--- src/rtl/shift_pkg.sv ---
// Shared definitions for the serial link: receiver state encoding, default
// word length and bit ordering used by both ends of the link.
package shift_pkg;

    // Receiver control states
    typedef enum logic [1:0] {
        IDLE  = 2'd0,
        SHIFT = 2'd1,
        HOLD  = 2'd2
    } state_t;

    // Word length shared with the right-shift transmitter
    localparam int DEFAULT_WIDTH = 4;

    // The transmitter shifts right, so the first bit on the wire is the LSB
    localparam bit LSB_FIRST = 1'b1;

    // Width of a counter able to hold the values 0..w inclusive
    function automatic int cnt_width(input int w);
        return $clog2(w + 1);
    endfunction

endpackage

--- src/rtl/sipo_deserializer.sv ---
// Serial-in, parallel-out receiver. Collects WIDTH bits after a start strobe,
// LSB first, and offers the assembled word on a valid/ready handshake.
// All outputs are registered.
module sipo_deserializer
    import shift_pkg::*;
#(
    parameter int WIDTH = DEFAULT_WIDTH
) (
    input  logic                         clk,
    input  logic                         reset,
    input  logic                         start,
    input  logic                         sin,
    input  logic                         sin_valid,
    output logic                         sin_ready,
    output logic [WIDTH-1:0]             out,
    output logic                         out_valid,
    input  logic                         out_ready,
    output logic                         busy,
    output logic [cnt_width(WIDTH)-1:0]  bit_cnt,
    output logic                         restart_err
);

    localparam int CNT_W = cnt_width(WIDTH);

    state_t             state;
    logic [WIDTH-1:0]   shreg;
    logic [WIDTH-1:0]   shreg_next;
    logic               bit_take;
    logic               last_bit;

    // Next shift-register value with the incoming bit entering at the MSB end,
    // so the first bit received ends up in bit 0
    always_comb begin
        if (LSB_FIRST) begin
            shreg_next = {sin, shreg[WIDTH-1:1]};
        end else begin
            shreg_next = {shreg[WIDTH-2:0], sin};
        end
    end

    // A bit is taken only when the receiver is advertising ready; start has
    // priority over a coincident bit
    assign bit_take = sin_valid && sin_ready && !start;
    assign last_bit = (bit_cnt == CNT_W'(WIDTH - 1));

    // Control FSM, counter, shift register and registered outputs
    always_ff @(posedge clk) begin
        if (reset) begin
            state       <= IDLE;
            out         <= '0;
            out_valid   <= 1'b0;
            sin_ready   <= 1'b0;
            busy        <= 1'b0;
            bit_cnt     <= '0;
            restart_err <= 1'b0;
        end else begin
            restart_err <= 1'b0;
            case (state)
                IDLE: begin
                    if (start) begin
                        state     <= SHIFT;
                        shreg     <= '0;
                        bit_cnt   <= '0;
                        sin_ready <= 1'b1;
                        busy      <= 1'b1;
                    end
                end
                SHIFT: begin
                    if (start) begin
                        // Abandon the partial word; flag it only if bits were lost
                        shreg       <= '0;
                        bit_cnt     <= '0;
                        restart_err <= (bit_cnt != '0);
                    end else if (bit_take) begin
                        shreg   <= shreg_next;
                        bit_cnt <= bit_cnt + CNT_W'(1);
                        if (last_bit) begin
                            out       <= shreg_next;
                            out_valid <= 1'b1;
                            sin_ready <= 1'b0;
                            state     <= HOLD;
                        end
                    end
                end
                HOLD: begin
                    // Word is frozen here; start and serial input are ignored
                    if (out_ready) begin
                        out_valid <= 1'b0;
                        bit_cnt   <= '0;
                        busy      <= 1'b0;
                        state     <= IDLE;
                    end
                end
                default: begin
                    state     <= IDLE;
                    out_valid <= 1'b0;
                    sin_ready <= 1'b0;
                    busy      <= 1'b0;
                    bit_cnt   <= '0;
                end
            endcase
        end
    end

endmodule

--- config.mk ---
export PLATFORM = asap7
export DESIGN_NAME = sipo_deserializer
export DESIGN_NICKNAME = d
export VERILOG_FILES = /design/src/rtl/shift_pkg.sv /design/src/rtl/sipo_deserializer.sv
export SDC_FILE = /design/constraint.sdc
export NUM_CORES = 1
export LEC_CHECK = 0
export BUFFER_PORTS_ARGS = -buffer_cell BUFx2_ASAP7_75t_R
export CAP_MARGIN = 20
export CORE_MARGIN = 0.75
export CORE_UTILIZATION = 30
export CORNER = TC
export CTS_BUF_LIST = BUFx4_ASAP7_75t_R BUFx8_ASAP7_75t_R
export CTS_CLUSTER_DIAMETER = 30
export CTS_CLUSTER_SIZE = 30
export DETAILED_ROUTE_END_ITERATION = 6
export SYNTH_ARGS = -nofsm -noshare
export SYNTH_HDL_FRONTEND = slang
export SYNTH_SLANG_ARGS = --single-unit
--- constraint.sdc ---
# times in ps, capacitances in fF
create_clock -name clk -period 240 [get_ports clk]
set_clock_uncertainty 20 [all_clocks]
set_input_delay 36 -clock clk [delete_from_list [all_inputs] [get_ports clk]]
set_output_delay 36 -clock clk [all_outputs]
set_load 1 [all_outputs]
==> results of run 1 <==
state kept, by name, indices dropped and copies added, names as in the netlist:
name	count
out	4
shreg	3
state	2
bit_cnt	3
sin_ready	1
busy	1
out_valid	1
restart_err	1
placed cells by master (no fill, tap or decap), types with 2 or more instances in the layout:
| master | instances |
|---|---|
| INVx2 | 2 |
| OA21x2 | 4 |
| AO21x1 | 8 |
| OR2x2 | 2 |
| INVx1 | 16 |
| OR4x1 | 4 |
| NAND2x1 | 2 |
| OAI21x1 | 4 |
| AOI21x1 | 3 |
| NOR2x1 | 4 |
| OA211x2 | 6 |
| DFFHQNx1 | 16 |
| AND3x1 | 3 |
| OR3x1 | 2 |
| BUFx3 | 6 |
| BUFx4 | 3 |
| BUFx2 | 20 |
metal layers:
layer	wire length (µm)	GRT usage
M6	0	0
M2	93	0.1070
M3	100	0.09282
M4	19	0.02562
M5	4	0.01429
M7	0	0
worst max-delay path by stage:
stage               depth (start not counted)  slack (ps)          to
finish                                      5          12    state[1]
global route                                5           6    state[1]
CTS                                         5          14    state[1]
detailed placement                          4          13  bit_cnt[2]
global placement                            4          16  bit_cnt[2]
floorplan                                   4           7  bit_cnt[2]
Yosys cell counts (2+ instances only):
master    count
OAI21x1       4
NOR2x1        4
AO21x1        8
OR2x2         2
OA21x2        4
OA211x2       6
DFFHQNx1     16
OR4x1         4
OR3x1         2
NAND2x1       2
AOI21x1       3
AND3x1        3
INVx1        16
INVx2         2
cell type report:
class	count	area share
inverters	21	0.07184
flip-flops and latches	16	0.3107
well taps	44	0.08544
clock buffers	3	0.02039
multi-input cells	52	0.3796
repair buffers	26	0.1320
cells by family (layout without fill, tap and decap cells):
| group | count (synthesis) | count (layout) | share of synthesized area |
|---|---|---|---|
| buffers and inverters | 23 | 50 | 0.1068 |
| AOI/OAI and AO/OA | 30 | 30 | 0.2940 |
| and+or+nand+nor | 22 | 22 | 0.1972 |
| DFF | 16 | 16 | 0.4020 |
power groups by stage:
| stage | sequential (W) | combinational (W) | clock, W |
|---|---|---|---|
| 2_1_floorplan | 0.0000866 | 0.0000122 | 0 |
| 3_3_place_gp | 0.0000857 | 0.0000199 | 0 |
| 3_5_place_dp | 0.0000857 | 0.0000198 | 0 |
| 4_1_cts | 0.0000827 | 0.0000208 | 0.0000477 |
| 5_1_grt | 0.0000827 | 0.0000220 | 0.0000506 |
| 6_report | 0.0000827 | 0.0000207 | 0.0000475 |
stage by stage:
step                      worst slack (ps)  hold slack [ps]
after CTS                            14.24            10.59
after floorplan                      7.264            10.71
after detailed placement             12.87            32.48
final                                12.20            10.86
after global routing                 5.687            14.54
after global placement               16.15            31.98
timing repair:
| item | 4_1_cts | 5_1_grt |
|---|---|---|
| endpoints found under the hold margin | 4 | 0 |
| setup buffers | 0 | 0 |
| hold buffers | 4 | 0 |
worst register-to-register path, stage delays in order, from the launching register on:
cell	delay [ps]
DFFHQNx1	67
INVx5	14
AND5x2	57
NAND2x2	25
AOI21x1	15
BUFx2	19
==> flow_summary.yaml, run 1 <==
logic_synthesis:
  ys_seq_area_frac: 0.4020
  synthCells: 91
  synthDistinctLibCells: 29
  syn_area_um2: 11.61
  avgSynthCellArea_um2: 0.1275
  synth-main-ff-cell: "DFFHQNx1"
  synth_async_sr_flop_share: 0
  synth_seq_cells: 16
  synth_top_cell_by_area: "DFFHQNx1"
  synth_top_area_share: 0.4020
  ys_warn_count: 1
  syn_nets: 97
  synthTopCellsByArea: "DFFHQNx1 (40%), AO21x1 (6.0%), INVx1 (6.0%), OA211x2 (6.0%), OAI21x1 (4.0%)"
power:
  p_comb_frac: 0.137
  finalPower_w: 0.0001508
  ir_worst_vdd_uv: 2303
  p_per_area_nw_per_um2: 10040
  p_clk_frac: 0.315
  power_leakage_nw: 13.66
  intPower_w: 0.0001131
  p_sw_frac: 0.2500
  pwr-share-seq: 0.548
  p_switching_w: 0.00003771
timing:
  fin_crit_sh: 0.9492
  tns_ps: 0
  setup_viol_count_final: 0
  max_freq_mhz: 4390
  fin_crit_ps: 227.8
  rsz0062_at_grt: "false"
  hold_viol: 0
  worstMarginPinSlew_ps: 53.17
  final_max_slew_viol_count: 0
  relSlewSlack: 0.8339
placed_design:
  portBuffers: 16
  dpl.hpwl_um: 161.3
  globalplace.congestion: 0.4844
  placed_area_um2: 14.42
  dp.cells: 155
finish:
  num_antenna_cells: 0
  fin_util: 0.4071
  regArea_um2: 4.666
  nFillCells: 190
  syn_to_final_growth_pct: 29.39
  design_area_um2: 15.02
  fin_nets: 126
  layout-drive-gt1-share: 0.4322
  layoutNonFillerInstCount: 162
  multi_input_area_um2: 5.701
hold_path:
  min_path_type: "in -> reg"
  worstHoldEndpoint: "restart_err"
  hold_depth: 4
  hold_start: "start"
worst_setup_path:
  reg2reg_from: "bit_cnt[0]"
  r2r-end: "state[1]"
  r2r_setup_slack_ps: 12
  cpMaxStageDelayCell: "DFFHQNx1"
  r2r_cells: 5
  cp.arrival_ps: 248
  crit_family: "simple AND/OR/NAND/NOR gates"
  path_class: "reg -> reg"
  worst-path-buf-inv: 2
  end_kind: "register"
  cp_max_fo: 9
  cp.required_ps: 260
  start_kind: "register"
  crit_chain: "INVx5 > AND5x2 > NAND2x2 > AOI21x1 > BUFx2"
  critPathLaunch: "bit_cnt[0]"
  crit_path_max_incr_delay_ps: 67
cts:
  insertion_delay_ps: 50
  numCtsBuffers: 3
  cts.path.max_buffers: 2
  cts_htree_levels: 1
  clock_sinks: 16
  clk_pin_slew_ps: 19
  root_buffer: "BUFx4"
  post_cts_resized: 0
  cts_tree: "built"
floorplan:
  core_area_um2: 36.89
  die_w_um: 7.719
  die_y_um: 7.719
  initial_core_util: 0.3146
  rows: 22
  dieArea_um2: 59.58
  ioPinCount: 17
drt:
  first_pass_iters: 2
  wl_um: 218
  wl_per_cell_um: 1.346
  avgViaCountPerCell: 5.383
  dr.first_iter.drc_count: 14
  route.detailed.drc: 0
  vias: 872
  drt.antenna.violating_nets: 0
run_status:
  outcome: "completed"
run:
  max_cap_viol_count: 0
global_routing:
  grt_use_total: 0.04911
  grt_max_degree: 11
  grt_pass1_wl_um: 369
  gr-total-overflow: 0
  grt_pass1_vias: 897
No activity file was read; power rests on OpenSTA's default activity.
==> inputs of run 2 (changes only) <==
Settings changed: CORE_ASPECT_RATIO set to 0.6.
Clock period 240 ps to 215 ps, I/O delays scaled along.
==> run 2 against run 1 <==
  * The flow now finishes with violations (setup timing)
  * Sequential power grew 12%
  * Sequential share of layout area is 2.0 points lower
  * Worst setup slack worse by 17 ps
  * Non-clock buffer count up 6
  * Worst hold slack got worse by 6.6 ps
  * Via count up 9.6%
  * Design area up 7.4%
  * Count of clock-buffer cells in the layout rose by 1
  * Global-route usage rose by 0.13 points
  * First-iteration DRC count down 57%
  * Combinational power is 36% higher
  * Largest cell class unchanged
  * Highest routed layer unchanged
==> flow_summary.yaml, run 2 (synthesized netlist as in run 1, its figures left out) <==
placed_design:
  portBuffers: 16
  dp.cells: 151
  detailedPlace.worstSlack_ps: -6.643
  dpl.hpwl_um: 181.2
  globalplace.congestion: 0.5412
  placed_area_um2: 14.78
cts:
  cts_tree: "built"
  cts_htree_levels: 1
  numCtsBuffers: 3
  cts.path.max_buffers: 2
  insertion_delay_ps: 51
  clk_pin_slew_ps: 20
  clock_sinks: 16
  root_buffer: "BUFx4"
drt:
  dr_wl_m4_um: 26
  first_pass_iters: 2
  m3WireLength_um: 98
  wl_um: 238
  avgViaCountPerCell: 5.975
  vias: 956
  wl_per_cell_um: 1.488
  route.detailed.drc: 0
  dr.first_iter.drc_count: 6
  drt.antenna.violating_nets: 0
  drt-m2-wl_um: 108
finish:
  layout-drive-gt1-share: 0.4762
  design_area_um2: 16.13
  reg_top3: "out x4, bit_cnt x3, shreg x3"
  layoutNonFillerInstCount: 160
  largest_reg_flops: 4
  nFillCells: 178
  syn_to_final_growth_pct: 38.94
  top_register: "out"
  layout_common_cells: "BUFx2 (17), INVx1 (16), DFFHQNx1 (14)"
  num_antenna_cells: 0
  fin_nets: 133
  final_common_cell: "BUFx2"
  fin_util: 0.4396
worst_setup_path:
  cpMaxStageDelayCell: "DFFHQNx2"
  path_class: "reg -> out"
  critPathLaunch: "sin_ready"
  r2r_cells: 5
  crit_chain: "INVx4 > BUFx6f > BUFx6f"
  reg2reg_from: "sin_ready"
  cp.arrival_ps: 168
  critPathCapture: "sin_ready"
  r2r_setup_slack_ps: -1
  cp_max_fo: 3
  crit_path_max_incr_delay_ps: 71
  r2r-end: "bit_cnt[0]"
  end_kind: "output port"
  cp.required_ps: 163
  critPathMostFrequentCell: "BUFx6f"
  start_kind: "register"
power:
  power_leakage_nw: 16.33
  p_clk_frac: 0.365
  pwr-share-seq: 0.487
  p_per_area_nw_per_um2: 11800
  intPower_w: 0.0001456
  p_sw_frac: 0.2349
  ir_worst_vdd_uv: 3005
  p_comb_frac: 0.148
  finalPower_w: 0.0001903
  p_switching_w: 0.00004470
floorplan:
  ioPinCount: 17
  die_y_um: 6.317
  die_w_um: 9.529
  rows: 17
  initial_core_util: 0.3164
  core_area_um2: 36.68
  dieArea_um2: 60.19
hold_path:
  min_path_type: "in -> reg"
timing:
  setup_viol_count_final: 4
  fin_crit_ps: 219.8
  fin_crit_sh: 1.022
  rsz0062_at_grt: "true"
  fin_ws_ps: -4.761
  worstMarginPinSlew_ps: 51.58
  relSlewSlack: 0.8388
  final_max_slew_viol_count: 0
  max_freq_mhz: 4550
  hold_viol: 0
global_routing:
  grt_pass1_vias: 852
  grt_pass1_wl_um: 379
  grt_max_degree: 11
  gr-total-overflow: 0
  grt_use_total: 0.05045
run_status:
  violations: "setup timing"
  outcome: "finished, violations left"
run:
  max_cap_viol_count: 0
run 2: changes by cell type in the layout (fill, tap and decap cells not counted), sizes merged:
| cell | previous run | this run |
|---|---|---|
| AND5 | 2 | 3 |
| BUF | 29 | 36 |
run 2: timing repair:
action                                  in CTS  in global routing
gates cloned                                 0                  1
pin swaps                                    4                  3
endpoints found under the hold margin        5                  0
hold buffers                                 4                  0
endpoints found under the setup margin       8                 13
setup buffers                                0                  0
gates resized for setup                      3                  7
run 2: worst min-delay path by stage:
stage / endpoint / depth (start not counted) / startpoint / slack (ps)
floorplan: out_valid / 1 / reset / 7
global placement: out_valid / 2 / reset / 31
detailed placement: state[1] / 2 / reset / 32
CTS: bit_cnt[0] / 4 / reset / 5
global route: bit_cnt[0] / 4 / reset / 6
finish: bit_cnt[0] / 4 / reset / 4
run 2: power by group through the flow:
stage | clock network [W] | logic, W | registers [W]
2_1_floorplan | 0 | 0.0000140 | 0.0000969
3_3_place_gp | 0 | 0.0000244 | 0.0000960
3_5_place_dp | 0 | 0.0000244 | 0.0000960
4_1_cts | 0.0000700 | 0.0000260 | 0.0000925
5_1_grt | 0.0000735 | 0.0000297 | 0.0000927
6_report | 0.0000694 | 0.0000282 | 0.0000927
run 2: through the flow:
stage | setup TNS, ps | hold slack (ps)
floorplan | -60.52 | 6.959
global placement | -9.751 | 31.38
detailed placement | -18.41 | 31.80
CTS | -14.05 | 4.960
global route | -51.12 | 6.326
finish | -9.511 | 4.259
run 2: routing by layer:
layer | share of wire | GRT usage | vias to the layer above
M7 | 0 | 0 | -
M4 | 0.11 | 0.03051 | 12
M6 | 0 | 0 | 0
M3 | 0.41 | 0.08501 | 50
M5 | 0.021 | 0.01076 | 0
M2 | 0.45 | 0.1226 | 508
M1 | - | - | 386
run 2: worst max-delay path: cells and delay by family (launching register included):
kind                   cells  cell delay [ps]
flip-flops                 1               71
buffers and inverters      3               46
run 2: final cells by class:
class	count	area, µm²	share of cell area
sequential	16	4.695	0.2911
tap	34	0.9914	0.06148
timing repair buffer	32	2.960	0.1835
inverter	21	1.079	0.06691
clock buffer	4	0.4811	0.02984
multi-input combinational	53	5.919	0.3671
==> inputs of run 3 (changes only) <==
Settings changed: SKIP_LAST_GASP set to 1.
==> run 3 against run 2 <==
  * The run still ends with setup timing unresolved
  * Worst setup slack got worse by 0.29 ps
  * Clock power about the same
  * Die area did not move
  * Wire length unchanged
  * Sequential power hardly changed
  * Fmax down 0.13%
  * First-iteration DRC count grew 67%
  * Critical path depth stayed put
  * Count of clock-buffer cells in the layout unchanged
  * Combinational power is essentially flat
  * Largest power group unchanged
==> flow_summary.yaml, run 3 (synthesized netlist as in run 1, its figures left out) <==
power:
  ir_worst_vdd_uv: 3003
  p_per_area_nw_per_um2: 11810
  finalPower_w: 0.0001904
  power_leakage_nw: 16.34
drt:
  route.detailed.drc: 0
  drt.antenna.violating_nets: 0
  avgViaCountPerCell: 5.869
  first_pass_iters: 2
  m3WireLength_um: 100
  dr_wl_m4_um: 28
  wl_per_cell_um: 1.488
  vias: 939
  dr.first_iter.drc_count: 10
  drt-m2-wl_um: 104
  wl_um: 238
hold_path:
  min_path_type: "in -> reg"
  hold_depth: 4
  worstHoldEndpoint: "bit_cnt[0]"
  hold_start: "reset"
floorplan:
  ioPinCount: 17
  initial_core_util: 0.3164
  die_w_um: 9.529
  die_y_um: 6.317
  dieArea_um2: 60.19
  rows: 17
  core_area_um2: 36.68
finish:
  fin_nets: 133
  top_register: "out"
  final_common_cell: "BUFx2"
  largest_reg_flops: 4
  layout-drive-gt1-share: 0.4762
  nFillCells: 176
  layout_common_cells: "BUFx2 (17), INVx1 (16), DFFHQNx1 (14)"
  syn_to_final_growth_pct: 38.94
  layoutNonFillerInstCount: 160
  num_antenna_cells: 0
  reg_top3: "out x4, bit_cnt x3, shreg x3"
global_routing:
  grt_use_total: 0.05057
  gr-total-overflow: 0
  grt_pass1_wl_um: 379
  grt_pass1_vias: 852
  grt_max_degree: 11
cts:
  cts.path.max_buffers: 2
  cts_tree: "built"
  cts_htree_levels: 1
  clock_sinks: 16
  root_buffer: "BUFx4"
  clk_pin_slew_ps: 20
  numCtsBuffers: 3
  insertion_delay_ps: 51
placed_design:
  dp.cells: 151
  globalplace.congestion: 0.5412
  portBuffers: 16
  dpl.hpwl_um: 181.2
worst_setup_path:
  crit_chain: "INVx4 > BUFx6f > BUFx6f"
  path_depth: 3
  r2r_cells: 5
  cp.required_ps: 163
  path_class: "reg -> out"
  end_kind: "output port"
  r2r-end: "bit_cnt[0]"
  cp_max_fo: 3
  r2r_setup_slack_ps: -0.9
  start_kind: "register"
  crit_path_max_incr_delay_ps: 71
  cp.arrival_ps: 168
  crit_family: "flip-flops"
  worst-path-buf-inv: 3
  cpMaxStageDelayCell: "DFFHQNx2"
  critPathMostFrequentCell: "BUFx6f"
  reg2reg_from: "sin_ready"
timing:
  fin_ws_ps: -5.053
  hold_viol: 0
  fin_crit_ps: 220.1
  worstMarginPinSlew_ps: 51.53
  max_freq_mhz: 4544
  rsz0062_at_grt: "true"
  final_max_slew_viol_count: 0
  fin_crit_sh: 1.024
  setup_viol_count_final: 5
  relSlewSlack: 0.8390
run_status:
  violations: "setup timing"
  outcome: "finished, violations left"
run:
  max_cap_viol_count: 0
-- run 3: cell counts in the layout (fill, tap and decap cells not counted) --
Identical to the previous run, type by type.
-- run 3: power breakdown --
group	leakage [nW]	total (W)	internal (W)	switching, W
combinational	12.1	0.0000281	0.0000144	0.0000136
clock	0.597	0.0000697	0.0000407	0.0000290
sequential	3.64	0.0000927	0.0000904	0.00000227
total	16.3	0.000190	0.000146	0.0000448
-- run 3: timing repair --
action | 4_1_cts | 5_1_grt
pin swaps | 1 | 5
endpoints found under the hold margin | 5 | 0
hold buffers | 4 | 0
setup buffers | 0 | 0
gates resized for setup | 1 | 10
cloned | 0 | 1
endpoints found under the setup margin | 8 | 13
-- run 3: how the worst max path moves through the flow --
stage,from,endpoint,slack (ps)
after floorplan,sin_ready,bit_cnt[2],-15
after global placement,sin_ready,bit_cnt[2],-5
after detailed placement,sin_ready,bit_cnt[2],-7
after CTS,sin_ready,bit_cnt[2],-5
after global routing,sin_ready,sin_ready,-9
final,sin_ready,sin_ready,-5
-- run 3: worst register-to-register path, stage by stage (launching register included) --
cell and delay, ps:
DFFHQNx2 71, INVx4 14, BUFx6f 18, AND5x1 39, AND3x1 26, AO21x1 16
-- run 3: area by class of cell --
class,instances,area (µm²),area share
Clock buffer,4,0.4811,0.02984
Inverter,21,1.079,0.06691
Multi-Input combinational cell,53,5.919,0.3671
Sequential cell,16,4.695,0.2911
Tap cell,34,0.9914,0.06148
Timing Repair Buffer,32,2.960,0.1835
-- run 3: per-layer routing --
metal | global-route usage | share of wire
M4 | 0.03121 | 0.12
M2 | 0.1226 | 0.44
M7 | 0 | 0
M3 | 0.08501 | 0.42
M6 | 0 | 0
M5 | 0.01076 | 0.021
-- run 3: through the flow --
stage / setup WS [ps] / TNS, ps / hold slack [ps] / area (µm²) / utilization
2_1_floorplan: -14.89 / -60.52 / 6.959 / 11.80 / -
3_3_place_gp: -4.997 / -9.751 / 31.38 / 14.78 / 0.4030
3_5_place_dp: -6.643 / -18.41 / 31.80 / 14.78 / 0.4030
4_1_cts: -4.962 / -29.53 / 4.960 / 15.62 / 0.4257
5_1_grt: -9.032 / -50.14 / 6.326 / 16.13 / 0.4396
6_report: -5.053 / -9.777 / 4.273 / 16.13 / 0.4396
